File: src/rtl/spi_frame_rx_pkg.sv
// Shared types and mode-decode helpers for the oversampling SPI frame receiver.
package spi_pkg;

  typedef enum logic [1:0] {
    ARM   = 2'd0,
    IDLE  = 2'd1,
    SHIFT = 2'd2
  } rx_state_t;

  // Counter must reach 8*NBYTES+1 so that over-long frames stay distinguishable.
  function automatic int BITCNT_W(input int nbytes);
    return $clog2(8 * nbytes + 2);
  endfunction

  function automatic bit sample_rising(input bit cpol, input bit cpha);
    return cpol == cpha;
  endfunction

endpackage

File: src/rtl/spi_frame_rx_if.sv
// Frame hand-off bundle between the SPI receiver (master) and the command decoder (slave).
interface spi_frame_rx_if #(
  parameter int NBYTES = 3
);

  logic [8*NBYTES-1:0] frame_data;
  logic                frame_valid;
  logic                frame_ready;
  logic                frame_err;
  logic                overrun;

  modport master (
    output frame_data,
    output frame_valid,
    output frame_err,
    output overrun,
    input  frame_ready
  );

  modport slave (
    input  frame_data,
    input  frame_valid,
    input  frame_err,
    input  overrun,
    output frame_ready
  );

endinterface

File: src/rtl/spi_frame_rx_sync2.sv
// Two-flop synchroniser bank for asynchronous pin inputs; clears to zero on reset.
module sync2 #(
  parameter int W = 1
) (
  input  logic         clk,
  input  logic         nreset,
  input  logic [W-1:0] d_i,
  output logic [W-1:0] q_o
);

  logic [W-1:0] meta_q;
  logic [W-1:0] sync_q;

  always_ff @(posedge clk or negedge nreset) begin
    if (!nreset) begin
      meta_q <= '0;
      sync_q <= '0;
    end else begin
      meta_q <= d_i;
      sync_q <= meta_q;
    end
  end

  assign q_o = sync_q;

endmodule

File: src/rtl/spi_frame_rx.sv
// Oversampled SPI frame receiver: assembles NBYTES-byte frames from the pins and
// hands them to the consumer through a valid/ready holding register.
module spi_frame_rx
  import spi_pkg::*;
#(
  parameter int NBYTES    = 3,
  parameter bit CPOL      = 1'b0,
  parameter bit CPHA      = 1'b0,
  parameter bit MSB_FIRST = 1'b1
) (
  input  logic          clk,
  input  logic          nreset,
  input  logic          sck,
  input  logic          cs,
  input  logic          sdi,
  spi_frame_rx_if.master frm
);

  localparam int FW = 8 * NBYTES;
  localparam int CW = BITCNT_W(NBYTES);
  localparam bit SAMPLE_RISING = sample_rising(CPOL, CPHA);
  localparam logic [CW-1:0] CNT_FULL = CW'(FW);
  localparam logic [CW-1:0] CNT_SAT  = CW'(FW + 1);

  logic [2:0] pins_s;
  logic       sck_s, cs_s, sdi_s;

  sync2 #(.W(3)) u_sync (
    .clk    (clk),
    .nreset (nreset),
    .d_i    ({sck, cs, sdi}),
    .q_o    (pins_s)
  );

  assign sck_s = pins_s[2];
  assign cs_s  = pins_s[1];
  assign sdi_s = pins_s[0];

  rx_state_t     state_q;
  logic [1:0]    arm_cnt_q;
  logic          sck_d_q, cs_d_q;
  logic [CW-1:0] cnt_q;
  logic [FW-1:0] shift_q, data_q;
  logic          valid_q, err_q, ovr_q;

  logic sample_d, cs_rise_d, cs_fall_d;
  logic [FW-1:0] frame_ord_d;

  assign sample_d  = SAMPLE_RISING ? (sck_s & ~sck_d_q) : (~sck_s & sck_d_q);
  assign cs_rise_d = cs_s & ~cs_d_q;
  assign cs_fall_d = ~cs_s & cs_d_q;

  // LSB-first links arrive bit-reversed within each byte; byte order is kept.
  for (genvar gi = 0; gi < NBYTES; gi++) begin : g_byte
    for (genvar gb = 0; gb < 8; gb++) begin : g_bit
      assign frame_ord_d[8*gi+gb] = MSB_FIRST ? shift_q[8*gi+gb] : shift_q[8*gi+7-gb];
    end
  end

  always_ff @(posedge clk or negedge nreset) begin
    if (!nreset) begin
      state_q   <= ARM;
      arm_cnt_q <= '0;
      sck_d_q   <= 1'b0;
      cs_d_q    <= 1'b0;
      cnt_q     <= '0;
      shift_q   <= '0;
      data_q    <= '0;
      valid_q   <= 1'b0;
      err_q     <= 1'b0;
      ovr_q     <= 1'b0;
    end else begin
      sck_d_q <= sck_s;
      cs_d_q  <= cs_s;
      err_q   <= 1'b0;
      ovr_q   <= 1'b0;
      if (valid_q && frm.frame_ready) begin
        valid_q <= 1'b0;
      end
      case (state_q)
        ARM: begin
          // Synchroniser outputs read 0 until flushed, so wait before trusting cs low.
          if (arm_cnt_q != 2'd3) begin
            arm_cnt_q <= arm_cnt_q + 2'd1;
          end else if (!cs_s) begin
            state_q <= IDLE;
          end
        end
        IDLE: begin
          if (cs_rise_d) begin
            cnt_q   <= '0;
            shift_q <= '0;
            state_q <= SHIFT;
          end
        end
        SHIFT: begin
          if (cs_fall_d) begin
            state_q <= IDLE;
            if (cnt_q == CNT_FULL) begin
              if (!valid_q || frm.frame_ready) begin
                data_q  <= frame_ord_d;
                valid_q <= 1'b1;
              end else begin
                ovr_q <= 1'b1;
              end
            end else if (cnt_q != '0) begin
              err_q <= 1'b1;
            end
          end else if (sample_d) begin
            shift_q <= {shift_q[FW-2:0], sdi_s};
            if (cnt_q != CNT_SAT) begin
              cnt_q <= cnt_q + 1'b1;
            end
          end
        end
        default: state_q <= ARM;
      endcase
    end
  end

  assign frm.frame_data  = data_q;
  assign frm.frame_valid = valid_q;
  assign frm.frame_err   = err_q;
  assign frm.overrun     = ovr_q;

endmodule

File: src/flat_wrapper.sv
// flat-port wrapper written by rule: the top's interface ports become plain ports
module spi_frame_rx_flat import spi_pkg::*;
#(
  parameter int NBYTES    = 3,
  parameter bit CPOL      = 1'b0,
  parameter bit CPHA      = 1'b0,
  parameter bit MSB_FIRST = 1'b1
)
  (clk, nreset, sck, cs, sdi, frm_frame_data, frm_frame_valid, frm_frame_err, frm_overrun, frm_frame_ready);
  spi_frame_rx_if #(.NBYTES(NBYTES)) frm_i ();
  input  logic clk;
  input  logic nreset;
  input  logic sck;
  input  logic cs;
  input  logic sdi;
  output wire logic [$bits(frm_i.frame_data)-1:0] frm_frame_data;
  output wire logic [$bits(frm_i.frame_valid)-1:0] frm_frame_valid;
  output wire logic [$bits(frm_i.frame_err)-1:0] frm_frame_err;
  output wire logic [$bits(frm_i.overrun)-1:0] frm_overrun;
  input wire logic [$bits(frm_i.frame_ready)-1:0] frm_frame_ready;
  assign frm_frame_data = frm_i.frame_data;
  assign frm_frame_valid = frm_i.frame_valid;
  assign frm_frame_err = frm_i.frame_err;
  assign frm_overrun = frm_i.overrun;
  assign frm_i.frame_ready = frm_frame_ready;
  spi_frame_rx #(.NBYTES(NBYTES), .CPOL(CPOL), .CPHA(CPHA), .MSB_FIRST(MSB_FIRST)) u_core (.clk(clk), .nreset(nreset), .sck(sck), .cs(cs), .sdi(sdi), .frm(frm_i));
endmodule
File: config.mk
export PLATFORM = ihp-sg13g2
export DESIGN_NAME = spi_frame_rx_flat
export DESIGN_NICKNAME = d
export VERILOG_FILES = /design/src/rtl/spi_frame_rx_pkg.sv /design/src/rtl/spi_frame_rx_if.sv /design/src/rtl/spi_frame_rx_sync2.sv /design/src/rtl/spi_frame_rx.sv /design/src/flat_wrapper.sv
export SDC_FILE = /design/constraint.sdc
export NUM_CORES = 1
export LEC_CHECK = 0
export ABC_AREA = 1
export BUFFER_PORTS_ARGS = -buffer_cell sg13g2_buf_2
export CAP_MARGIN = 0
export CORE_MARGIN = 20
export CORE_UTILIZATION = 30
export DETAILED_ROUTE_END_ITERATION = 6
export PLACE_DENSITY = 0.56
export SYNTH_ARGS = -nofsm -noshare
export SYNTH_HDL_FRONTEND = slang
export SYNTH_SLANG_ARGS = --single-unit
File: constraint.sdc
create_clock -name clk -period 2.95 [get_ports clk]
set_input_delay 0.295 -clock clk [delete_from_list [all_inputs] [get_ports clk]]
set_output_delay 0.295 -clock clk [all_outputs]
set_load 0.005 [all_outputs]
== Word level (Yosys, flattened, before mapping) ==
Index checks and enable logic that the tools add are counted.

* Register bits: 68
* Latch bits: 0
* RAM bits: 0
* Memory bits (read-only): 0
* Input bits: 6
* Output and inout port bits: 27
* Logic and storage cells: 70
* Memories: 0

* $add $sub $neg: 2
* $mul: 0
* Divide/modulo/power cells: 0
* $lt $le $gt $ge: 0
* Equal/unequal tests: 12
* Shifts and indexed selects: 0
* Muxes and demuxes: 27
* Bitwise logic cells: 6
* Reductions and logical operators: 11

{| class="wikitable"
|+ Operators by type and width
! cell !! count
|-
| $mux 24 || 3
|-
| $pmux 24 s2 || 1
|-
| $mux 5 || 4
|-
| $mux 1 || 13
|-
| $reduce_and 4->1 || 3
|-
| $pmux 5 s2 || 1
|-
| $mux 2 || 4
|-
| $ne 2x1->1 const B || 4
|-
| $ne 2x2->1 const B || 4
|-
| $pmux 2 s3 || 1
|-
| $add 5x1->5 const B || 1
|-
| $eq 5x5->1 const B || 1
|-
| $ne 5x5->1 const B || 1
|-
| $reduce_and 5->1 || 1
|-
| $reduce_bool 5->1 || 1
|-
| $and 1x1->1 || 3
|-
| $not 1->1 || 3
|-
| $add 2x1->2 const B || 1
|-
| $eq 2x1->1 const B || 1
|-
| $eq 2x2->1 const B || 1
|-
| $logic_not 2->1 || 1
|-
| $reduce_and 2->1 || 1
|-
| $reduce_bool 2->1 || 1
|-
| $logic_and 1x1->1 || 1
|-
| 2 further kinds || 2
|}

== Logic depth before layout (Yosys ltp) ==
Gate-level depths: netlist (run 1).

* Word-level depth: 6
* Mapped depth: 9
* Depth with buffers taken out: 9

== Cells and area by module ==
A second synthesis (run 1) with hierarchy kept.

* Cell total of the unflattened synthesis: 309
* Area, all modules: 5372.4 µm²

{| class="wikitable"
|+ By module, submodules not included
! module !! instances !! cells each !! area an instance (µm²) !! seq. area each (µm²)
|-
| spi_frame_rx || 1 || 303 || 5078.5 || 3037.3
|-
| sync2 || 1 || 6 || 293.9 || 293.9
|}

== Worst setup path after synthesis (run 1) ==
Ideal clock, no wire load.

* Path type: register -> register
* Start: register u_core.cnt_q[3]
* End: register u_core.data_q[0], in the netlist u_core.frm.frame_data[0]
* Library setup time: 119 ps
* Arrival time: 868 ps
* Required time: 2831 ps
* Path slack: 1962 ps
* Cell stages (with the launch flop): 10
* Buffers on the path: 3
* Period minus slack after synthesis: 988 ps
* Path through: dfrbpq_1 -> inv_1 -> nor3_2 -> and2_1 -> buf_2 -> nand3_1 -> buf_2 -> buf_4 -> nand2_1 -> nand2_1

* Cells in the longest elaborated chain, start to end: 2

{| class="wikitable"
|+ Ends and longest elaborated chain
! element !! RTL line !! text
|-
| from (decl) || spi_frame_rx.sv:42 || <nowiki>logic [CW-1:0] cnt_q;</nowiki>
|-
| from (signal assigned) || spi_frame_rx.sv:112 || <nowiki>cnt_q <= cnt_q + 1'b1;</nowiki>
|-
| $eq 5x5->1 || spi_frame_rx.sv:99 || <nowiki>if (cnt_q == CNT_FULL) begin</nowiki>
|-
| $reduce_and 4->1 (no line) || n/a ||
|-
| to (signal assigned) || spi_frame_rx.sv:101 || <nowiki>data_q <= frame_ord_d;</nowiki>
|-
| to (decl) || spi_frame_rx.sv:43 || <nowiki>logic [FW-1:0] shift_q, data_q;</nowiki>
|}

Every way passes these cells.
A chain may end at the register's enable or synchronous reset.

== Final worst setup path (run 1) ==
* Start: register u_core.state_q[1]
* End: register u_core.shift_q[6], in the netlist u_core.frame_ord_d[6]

* Cells in the longest elaborated chain, start to end: 3
* Elaborated cells on any way between the ends: 8
* Those cells by class: 5 x eq/ne; 1 x mux; 2 x reduce/logical

{| class="wikitable"
|+ Ends and longest elaborated chain
! element !! RTL line !! text
|-
| from (decl) || spi_frame_rx.sv:39 || <nowiki>rx_state_t state_q;</nowiki>
|-
| from (signal assigned) || spi_frame_rx.sv:62 || <nowiki>state_q <= ARM;</nowiki>
|-
| from (signal assigned) || spi_frame_rx.sv:86 || <nowiki>state_q <= IDLE;</nowiki>
|-
| from (signal assigned) || spi_frame_rx.sv:93 || <nowiki>state_q <= SHIFT;</nowiki>
|-
| $eq 2x2->1 or $eq 2x1->1 (tied branches) || spi_frame_rx.sv:80 || <nowiki>case (state_q)</nowiki>
|-
| $ne 2x1->1 (no line) (tied with other cells) || n/a ||
|-
| $reduce_and 4->1 (no line) || n/a ||
|-
| to (signal assigned) || spi_frame_rx.sv:110 || <nowiki>shift_q <= {shift_q[FW-2:0], sdi_s};</nowiki>
|-
| to (decl) || spi_frame_rx.sv:43 ||
|}

Parallel ways exist; a longest one is shown, timed or not.

==> qor.csv, run 1 <==
stage;metric;value;unit
power;ir_drop;3.86;mV
final_layout;drive_gt1_share;14.3;%
cts;cts_buffers;17;
power;p_leak;710;nW
drt;dr.pass1.iters;4;
placed_design;dp_cells;355;
cts;cts_buffer_depth;2;
final_layout;areaGrowthSynthToFinish;14.9;%
cts;clock_latency;0.34;ns
setup_path;path_class;reg2reg;
synthesis;ys_warn_count;1;
global_routing;grt_pass1_wl;14400;um
drt;wl;8800;um
drt;via_per_inst;5.81;
placed_design;gp_congestion;0.488;
synthesis;synth_seq_cells;68;
min_path;hold_class;in2reg;
cts;htree_levels;4;
drt;wl_per_cell;22.9;um
global_routing;grt-ovfl-total;0;
global_routing;grt_max_degree;17;
drt;antenna_left;0;
cts;hold_buffers;0;
cts;post_cts_resized;0;
global_routing;grt_usage;4.30;%
setup_path;endpoint_kind;flop;
cts;clk_pin_slew;0.03;ns
die;initial_core_util;31.2;%
drt;drt_iter0_markers;83;
die;dieWidth;173;um
synthesis;ys_seq_area_share;62.6;%
die;ios;33;
power;power_density;365;mW/mm^2
run_status;violations;max-fanout violations;
timing;slew_viol_final;0;
run_status;status;complete, but fails checks;
final_layout;layout_commonest_cell;nand2_1;
setup_path;crit_path_start_kind;flop;
timing;rsz0062_at_grt;false;
timing;hold_viol;0;
final_layout;mostFrequentLayoutCells;nand2_1 (127), dfrbpq_1 (68), buf_1 (33);
synthesis;avgSynthCellArea;17.3;sq um
synthesis;synth_fp_nets;314;
global_routing;grt_pass1_vias;2331;
cts;root_buffer;buf_4;
timing;timing.fmax;620;MHz
final_layout;fin_util;35.8;%
flow_run;max_cap_violations;0;
timing;slew_headroom;90.4;%
setup_path;crit_required;3.16;ns
die;die_area;0.0300;sq mm
timing;period_minus_slack;1.61;ns
timing;setup_viol;0;
synthesis;ys_types;22;
setup_path;cp.arrival;1.83;ns
placed_design;hpwl;6460;um
die;tap_cells;0;
timing;whs;0.0414;ns
timing;skew;0.00292;ns
die;design.core.area;0.0171;sq mm
final_layout;num_antenna_cells;0;
die;die_y;173;um
cts;clock_sinks;68;
timing;tns;0;ns
timing;timing.final.crit_share;54.7;%
synthesis;syn_area;0.00533;sq mm
cts;cts_tree;done;
global_routing;antenna_found_initial;0;
setup_path;critical_path.max_fanout;8;
synthesis;ys.flop_type;dfrbpq_1;
final_layout;nets;380;
cts;postCtsSetupBuffers;0;
final_layout;fin_cells;384;
timing;worstMarginPinSlew;0.241;ns
power;total_power;2.24;mW
placed_design;io_buffers;32;
timing;drv_fanout;1;
drt;drc;0;
synthesis;synth_cells;308;
die;core.rowCount;34;
drt;vias;2230;
## cells by family (layout without fill, tap and decap cells)
family | Yosys count | count (layout) | synth area share [%]
XOR/XNOR | 1 | 1 | 0.273
flip-flops | 68 | 68 | 62.6
buffers and inverters | 28 | 104 | 4.70
AND/OR/NAND/NOR | 180 | 180 | 27.1
AO/OA/AOI/OAI | 31 | 31 | 5.35
## synth_stat cells (3+ instances only)
library cell | count | area [sq um]
o21ai_1 | 28 | 254
nand2_1 | 127 | 922
nor2_1 | 9 | 65.3
buf_2 | 9 | 81.6
inv_1 | 9 | 49.0
buf_1 | 5 | 36.3
nand2b_1 | 3 | 27.2
nor2b_1 | 3 | 27.2
dfrbpq_1 | 68 | 3330
nand4_1 | 24 | 261
nand3_1 | 6 | 54.4
## area by class of cell
cell class	count	area, sq um
Sequential cell	68	3330
Clock inverter	12	65.3
Clock buffer	17	392
Multi-Input combinational cell	212	1740
Fill cell	1100	11000
Inverter	10	56.2
Timing Repair Buffer	65	530
## final timing paths
path,endpoint,slack [ns],depth (start not counted),start
max,u_core.frame_ord_d[6]$_DFFE_PN0P_,1.34,12,u_core.state_q[1]$_DFFE_PN0P_
min,u_core.u_sync.meta_q[2]$_DFF_PN0_,0.04,1,sck
max reg2reg,u_core.frame_ord_d[6]$_DFFE_PN0P_,1.34,12,u_core.state_q[1]$_DFFE_PN0P_
min reg2reg,u_core.u_sync.q_o[2]$_DFF_PN0_,0.19,0,u_core.u_sync.meta_q[2]$_DFF_PN0_
max in group asynchronous,u_core.frame_ord_d[5]$_DFFE_PN0P_,2.12,4,nreset
min in group asynchronous,u_core.frm.frame_data[20]$_DFFE_PN0P_,0.16,1,nreset
## flip-flops by register name (all words and copies together) (netlist names)
name                    flops
u_core.frame_ord_d         24
u_core.frm.frame_data      24
u_core.cnt_q                5
u_core.u_sync.meta_q        3
u_core.u_sync.q_o           3
u_core.arm_cnt_q            2
u_core.state_q              2
u_core.cs_d_q               1
u_core.frm.frame_err        1
u_core.frm.frame_valid      1
u_core.frm.overrun          1
u_core.sck_d_q              1
## power breakdown
part | switching [mW] | internal [mW]
Clock | 0.269 | 0.421
Combinational | 0.173 | 0.0607
Sequential | 0.0232 | 1.29
Total | 0.465 | 1.77
## critical path, stage by stage (launching register included)
cell and delay (ns):
dfrbpq_1 0.24, inv_2 0.06, nor2_2 0.06, buf_1 0.16, nand2_1 0.12, nand2_1 0.05, inv_1 0.05, nand2_2 0.09
buf_1 0.18, buf_1 0.17, buf_1 0.17, nand2_1 0.08, o21ai_1 0.04
## per-layer routing
| layer | track usage, % | vias to the layer above | wire length [um] |
|---|---|---|---|
| Metal2 | 11.0 | 1006 | 4710 |
| Metal4 | 0 | 0 | 102 |
| Metal1 | - | 1199 | - |
| Metal5 | 0 | - | 0 |
| Metal3 | 6.73 | 25 | 3980 |
## stage by stage
stage / area [sq um] / setup slack, ns
5_1_grt: 6120 / 1.17
6_report: 6120 / 1.34
3_5_place_dp: 5660 / 1.35
4_1_cts: 6120 / 1.33
2_1_floorplan: 5330 / 1.96
3_3_place_gp: 5660 / 1.38
Power figures use the tool's default switching activity.
==> run 2: changes to the inputs <==
==> constraint.sdc (replaced) <==
create_clock -name clk -period 1.6 [get_ports clk]
set_input_delay 0.16 -clock clk [delete_from_list [all_inputs] [get_ports clk]]
set_output_delay 0.16 -clock clk [all_outputs]
set_load 0.005 [all_outputs]
==> qor.csv, run 2 (same netlist as run 1, synthesis figures left out) <==
stage;metric;value;unit;change
global_routing;grt-ovfl-total;0;;unchanged
power;ir_drop;17.9;mV;was 3.86 mV
drt;vias;2248;;was 2230
die;die_area;0.0300;sq mm;unchanged
drt;wl;8680;um;was 8800 um
placed_design;hpwl;6570;um;was 6460 um
die;ios;33;;unchanged
drt;via_per_inst;5.72;;was 5.81
timing;setup_viol;0;;unchanged
final_layout;layout_commonest_cell;nand2_1;;unchanged
setup_path;path_class;reg2reg;;unchanged
drt;drt_iter0_markers;59;;was 83
timing;drv_fanout;1;;unchanged
drt;antenna_left;0;;unchanged
die;die_y;173;um;unchanged
power;p_leak;704;nW;was 710 nW
cts;root_buffer;buf_4;;unchanged
setup_path;crit_required;1.81;ns;was 3.16 ns
drt;drc;0;;unchanged
final_layout;fin_util;36.5;%;was 35.8%
final_layout;mostFrequentLayoutCells;nand2_1 (127), dfrbpq_1 (68), buf_1 (37);;was nand2_1 (127), dfrbpq_1 (68), buf_1 (33)
die;core.rowCount;34;;unchanged
flow_run;max_cap_violations;0;;unchanged
final_layout;areaGrowthSynthToFinish;17.0;%;was 14.9%
min_path;hold_class;in2async;;was in2reg
die;tap_cells;0;;unchanged
drt;dr.pass1.iters;4;;unchanged
timing;timing.fmax;771;MHz;was 620 MHz
setup_path;crit_path_start_kind;flop;;unchanged
die;design.core.area;0.0171;sq mm;unchanged
final_layout;num_antenna_cells;0;;unchanged
die;initial_core_util;31.2;%;unchanged
timing;tns;0;ns;unchanged
timing;worstMarginPinSlew;0.222;ns;was 0.241 ns
placed_design;gp_congestion;0.487;;was 0.488
setup_path;critical_path.max_fanout;8;;unchanged
timing;hold_viol;0;;unchanged
global_routing;grt_usage;4.22;%;was 4.30%
cts;clock_latency;0.33;ns;was 0.34 ns
final_layout;nets;389;;was 380
cts;htree_levels;4;;unchanged
timing;slew_headroom;91.1;%;was 90.4%
cts;cts_buffers;17;;unchanged
cts;clock_sinks;68;;unchanged
power;power_density;665;mW/mm^2;was 365 mW/mm^2
cts;cts_buffer_depth;2;;unchanged
setup_path;endpoint_kind;flop;;unchanged
die;dieWidth;173;um;unchanged
global_routing;grt_pass1_vias;2411;;was 2331
timing;period_minus_slack;1.30;ns;was 1.61 ns
timing;skew;0.00292;ns;about the same
drt;wl_per_cell;22.1;um;was 22.9 um
timing;timing.final.crit_share;81.1;%;was 54.7%
run_status;status;complete, but fails checks;;unchanged
cts;cts_tree;done;;unchanged
placed_design;io_buffers;32;;unchanged
global_routing;grt_pass1_wl;14500;um;was 14400 um
run_status;violations;max-fanout violations;;unchanged
setup_path;cp.arrival;1.51;ns;was 1.83 ns
timing;rsz0062_at_grt;false;;unchanged
cts;clk_pin_slew;0.03;ns;about the same
global_routing;grt_max_degree;17;;unchanged
timing;slew_viol_final;0;;unchanged
global_routing;antenna_found_initial;0;;unchanged
final_layout;drive_gt1_share;14.5;%;was 14.3%
## run 2: final timing paths
path                                                   startpoint                                   end  slack (ns)  depth (start not counted)
worst min-delay path                                       nreset    u_core.frame_ord_d[20]$_DFFE_PN0P_        0.05                          1
max in group asynchronous                                  nreset  u_core.frm.frame_data[8]$_DFFE_PN0P_        1.00                          3
min in group clk                u_core.u_sync.meta_q[1]$_DFF_PN0_        u_core.u_sync.q_o[1]$_DFF_PN0_        0.19                          0
worst max-delay path                  u_core.cnt_q[3]$_DFFE_PN0P_  u_core.frm.frame_data[5]$_DFFE_PN0P_        0.30                          7
worst max register to register        u_core.cnt_q[3]$_DFFE_PN0P_  u_core.frm.frame_data[5]$_DFFE_PN0P_        0.30                          7
worst min register to register  u_core.u_sync.meta_q[1]$_DFF_PN0_        u_core.u_sync.q_o[1]$_DFF_PN0_        0.19                          0
## run 2: repair_timing
item                      4_1_cts  5_1_grt
setup buffers                   0        0
hold endpoints to repair        3        0
hold buffers                    3        0
gates resized for setup         0        0
## run 2: through the flow
stage	std cells	hold slack [ns]	instance area, sq um	setup slack [ns]	total power, mW
floorplan	308	0.184	5330	0.612	2.79
global placement	361	0.185	5720	0.383	2.91
detailed placement	361	0.184	5720	0.309	2.92
CTS	393	0.0459	6230	0.297	4.18
global route	393	0.0442	6230	0.172	4.32
finish	393	0.0550	6230	0.303	4.14
## run 2: layout make-up
cell class | instances | area [sq um]
clock buffer | 17 | 392
timing repair buffer | 74 | 640
fill | 1109 | 10900
sequential | 68 | 3330
clock inverter | 12 | 65.3
multi-input combinational | 212 | 1740
inverter | 10 | 56.2
## run 2: critical path: stages (launching register included)
cell and delay (ns):
dfrbpq_1 0.24, inv_1 0.06, nor3_2 0.11, and2_1 0.22, nand3_1 0.25, buf_1 0.19
nand2_1 0.06, nand2_1 0.05
## run 2: routing by layer
metal | part of all wire (%) | vias up | routed length [um] | global-route usage, %
Metal4 | 0.60 | 0 | 52 | 0
Metal1 | - | 1230 | - | -
Metal2 | 55 | 1004 | 4760 | 10.4
Metal3 | 45 | 14 | 3870 | 6.88
Metal5 | 0 | - | 0 | 0
## run 2: where the power goes
part           switching (mW)  internal [mW]  total, mW
Sequential             0.0420           2.38       2.42
Clock                   0.469          0.774       1.24
Combinational           0.332          0.149      0.481
==> run 3: changes to the inputs <==
--- a/config.mk
+++ b/config.mk
@@ -5,7 +5,7 @@
 export SDC_FILE = /design/constraint.sdc
 export NUM_CORES = 1
 export LEC_CHECK = 0
-export ABC_AREA = 1
+export ABC_AREA = 0
 export BUFFER_PORTS_ARGS = -buffer_cell sg13g2_buf_2
 export CAP_MARGIN = 0
 export CORE_MARGIN = 20
==> constraint.sdc (replaced) <==
create_clock -name clk -period 1.2 [get_ports clk]
set_input_delay 0.12 -clock clk [delete_from_list [all_inputs] [get_ports clk]]
set_output_delay 0.12 -clock clk [all_outputs]
set_load 0.005 [all_outputs]
==> qor.csv, run 3 <==
stage;metric;value;unit;change
setup_path;cp_slowest_stage_delay;0.19;ns;was 0.25 ns
timing;slew_headroom;91.3;%;was 91.1%
power;power_density;804;mW/mm^2;was 665 mW/mm^2
die;ios;33;;unchanged
die;tap_cells;0;;unchanged
placed_design;gp_congestion;0.497;;was 0.487
drt;drt_iter0_markers;64;;was 59
power;power.share.clock;33.0;%;was 30.0%
final_layout;areaGrowthSynthToFinish;22.4;%;was 17.0%
placed_design;io_buffers;32;;unchanged
synthesis;synth_comb_area_leader;simple AND/OR/NAND/NOR gates;;unchanged
die;die_y;171;um;was 173 um
synthesis;synth_top_area_share;65.1;%;was 62.6%
drt;via_per_inst;5.75;;was 5.72
synthesis;yosys.cell_count.top_type;dfrbpq_1;;was nand2_1
min_path;hold_class;in2async;;unchanged
synthesis;synth_fp_nets;242;;was 314
setup_path;critical_path.max_fanout;8;;unchanged
power;ir_drop;8.74;mV;was 17.9 mV
timing;timing.final.crit_share;94.4;%;was 81.1%
synthesis;avgSynthCellArea;21.7;sq um;was 17.3 sq um
synthesis;synth.area.top_cells;dfrbpq_1 (65%), mux2_1 (8.9%), nand2_1 (7.2%);;was dfrbpq_1 (63%), nand2_1 (17%), nand4_1 (4.9%)
power;p_comb_share;5.2;%;was 11.6%
synthesis;syn_area;0.00512;sq mm;was 0.00533 sq mm
timing;tns;0;ns;unchanged
setup_path;slowest_stage;dfrbpq_2;;was nand3_1
drt;vias;1915;;was 2248
die;initial_core_util;31.5;%;was 31.2%
synthesis;yosys.area_share.simple;12.9;%;was 27.1%
final_layout;fin_cells;333;;was 393
cts;clock_sinks;68;;unchanged
timing;slew_viol_final;0;;unchanged
power;switching_power;0.783;mW;was 0.842 mW
synthesis;synthMuxAreaShare;8.87;%;was 0%
final_layout;layout_commonest_cell;dfrbpq_1;;was nand2_1
synthesis;ys_warn_count;1;;unchanged
drt;dr.pass1.iters;4;;unchanged
final_layout;drive_gt1_share;22.8;%;was 14.5%
setup_path;cpLargestDelayFamily;simple AND/OR/NAND/NOR gates;;unchanged
synthesis;synth_compound_area_share;8.26;%;was 5.35%
setup_path;path_class;reg2reg;;unchanged
synthesis;ys_seq_area_share;65.1;%;was 62.6%
setup_path;crit_path_start_kind;flop;;unchanged
synthesis;ys.flop_type;dfrbpq_1;;unchanged
timing;drv_fanout;1;;unchanged
cts;cts_buffers;17;;unchanged
die;dieWidth;171;um;was 173 um
cts;clk_pin_slew;0.03;ns;about the same
setup_path;crit_chain;nor2b_2 > nand3b_1 > or3_1 > nor2b_2 > buf_8 > buf_8 > mux2_1;;was inv_1 > nor3_2 > and2_1 > nand3_1 > buf_1 > nand2_1 > nand2_1
drt;wl;7800;um;was 8680 um
power;p_leak;661;nW;was 704 nW
synthesis;synth_cells;236;;was 308
cts;cts_tree;done;;unchanged
timing;hold_viol;0;;unchanged
power;swShare;15.5;%;was 20.3%
synthesis;synthTopCellsByCount;dfrbpq_1 (68), nand2_1 (51), o21ai_1 (36);;was nand2_1 (127), dfrbpq_1 (68), o21ai_1 (28)
global_routing;grt_usage;3.91;%;was 4.22%
timing;rsz0062_at_grt;true;;was false
final_layout;fin_util;38.6;%;was 36.5%
cts;cts_buffer_depth;2;;unchanged
run_status;status;complete, but fails checks;;unchanged
synthesis;synthXorXnorAreaFrac;0.284;%;was 0.273%
synthesis;synth_top_cell_by_area;dfrbpq_1;;unchanged
setup_path;crit_required;1.41;ns;was 1.81 ns
cts;root_buffer;buf_4;;unchanged
power;p_seq_share;61.8;%;was 58.4%
setup_path;endpoint_kind;flop;;unchanged
global_routing;grt_pass1_vias;2091;;was 2411
placed_design;hpwl;5760;um;was 6570 um
timing;worstMarginPinSlew;0.217;ns;was 0.222 ns
placed_design;dp_cells;294;;was 361
final_layout;nets;329;;was 389
timing;setup_viol;0;;unchanged
drt;drc;0;;unchanged
cts;clock_latency;0.33;ns;about the same
die;core.rowCount;33;;was 34
power;total_power;5.03;mW;was 4.14 mW
global_routing;antenna_found_initial;0;;unchanged
global_routing;grt_max_degree;17;;unchanged
power;intPower;4.25;mW;was 3.30 mW
setup_path;cp_num_buf_inv;2;;unchanged
die;design.core.area;0.0162;sq mm;was 0.0171 sq mm
timing;timing.fmax;883;MHz;was 771 MHz
cts;htree_levels;4;;unchanged
setup_path;cp.arrival;1.34;ns;was 1.51 ns
timing;period_minus_slack;1.13;ns;was 1.30 ns
synthesis;synth_seq_cells;68;;unchanged
flow_run;max_cap_violations;0;;unchanged
final_layout;num_antenna_cells;0;;unchanged
timing;skew;0.00305;ns;was 0.00292 ns
drt;antenna_left;0;;unchanged
final_layout;mostFrequentLayoutCells;dfrbpq_1 (67), nand2_1 (50), buf_2 (42);;was nand2_1 (127), dfrbpq_1 (68), buf_1 (37)
global_routing;grt_pass1_wl;12500;um;was 14500 um
synthesis;ys_types;24;;was 22
drt;wl_per_cell;23.4;um;was 22.1 um
global_routing;grt-ovfl-total;0;;unchanged
timing;whs;0.0380;ns;was 0.0550 ns
run_status;violations;max-fanout violations;;unchanged
die;die_area;0.0291;sq mm;was 0.0300 sq mm
==> run 3: changes by cell type in the layout (fill, tap and decap cells not counted), moves of 8 or more <==
cell and delta:
buf_2 +9, o21ai_1 +8, nand4_1 -21, nand2_1 -77, buf_1 -13, buf_8 +11
mux2_1 +25
==> run 3: metrics by stage <==
step	setup slack, ns	area [sq um]
2_1_floorplan	0.00221	5120
3_3_place_gp	0.0358	5600
3_5_place_dp	0.00328	5600
4_1_cts	0.0227	6110
5_1_grt	-0.0280	6260
6_report	0.0678	6260
==> run 3: layout make-up <==
cell class / count / area [sq um]
Clock inverter: 12 / 65.3
Timing Repair Buffer: 82 / 902
Multi-Input combinational cell: 151 / 1550
Inverter: 3 / 16.3
Fill cell: 999 / 9960
Clock buffer: 17 / 392
Sequential cell: 68 / 3330
==> run 3: logic make-up (layout without fill, tap and decap cells) <==
logic type,count (synthesis),after routing
xor+xnor,1,1
compound gates,45,45
flops,68,68
mux,25,25
buf+inv,17,114
simple gates,80,80
==> run 3: per-layer routing <==
metal   part of all wire, %  wire [um]  GRT usage, %
Metal3                   51       3980          7.24
Metal4                 0.49         38             0
Metal5                    0          0             0
Metal2                   48       3780          8.52
==> run 3: final timing paths <==
| check | slack, ns | depth (start not counted) | startpoint | endpoint |
|---|---|---|---|---|
| max in group asynchronous | 0.73 | 3 | nreset | u_core.frm.frame_data[9]$_DFFE_PN0P_ |
| min | 0.04 | 1 | nreset | u_core.frame_ord_d[8]$_DFFE_PN0P_ |
| min in group clk | 0.04 | 3 | frm_frame_ready | u_core.frm.overrun$_DFF_PN0_ |
| max reg2reg | 0.07 | 7 | u_core.state_q[1]$_DFFE_PN0P_ | u_core.frm.frame_data[18]$_DFFE_PN0P_ |
| min reg2reg | 0.19 | 0 | u_core.u_sync.meta_q[0]$_DFF_PN0_ | u_core.u_sync.q_o[0]$_DFF_PN0_ |
| max | 0.07 | 7 | u_core.state_q[1]$_DFFE_PN0P_ | u_core.frm.frame_data[18]$_DFFE_PN0P_ |
==> run 3: power by group through the flow <==
stage                     Combinational (mW)  Sequential, mW  Clock [mW]
final                                  0.263            3.11        1.66
after global routing                   0.288            3.11        1.80
after CTS                              0.218            3.11        1.70
after detailed placement               0.210            3.14           0
after global placement                 0.207            3.14           0
after floorplan                        0.117            3.14           0
==> run 3: what timing repair did <==
action,4_1_cts,5_1_grt
setup buffers,0,7
pin swaps,0,19
gates resized for setup,1,16
endpoints found under the setup margin,3,28
hold endpoints to repair,3,0
hold buffers,3,0
==> run 3: worst register-to-register path: cells and delay by family, from the launching register on <==
kind,cells,stage delay [ns]
simple gates,4,0.48
flops,1,0.19
buf+inv,2,0.18
mux,1,0.16
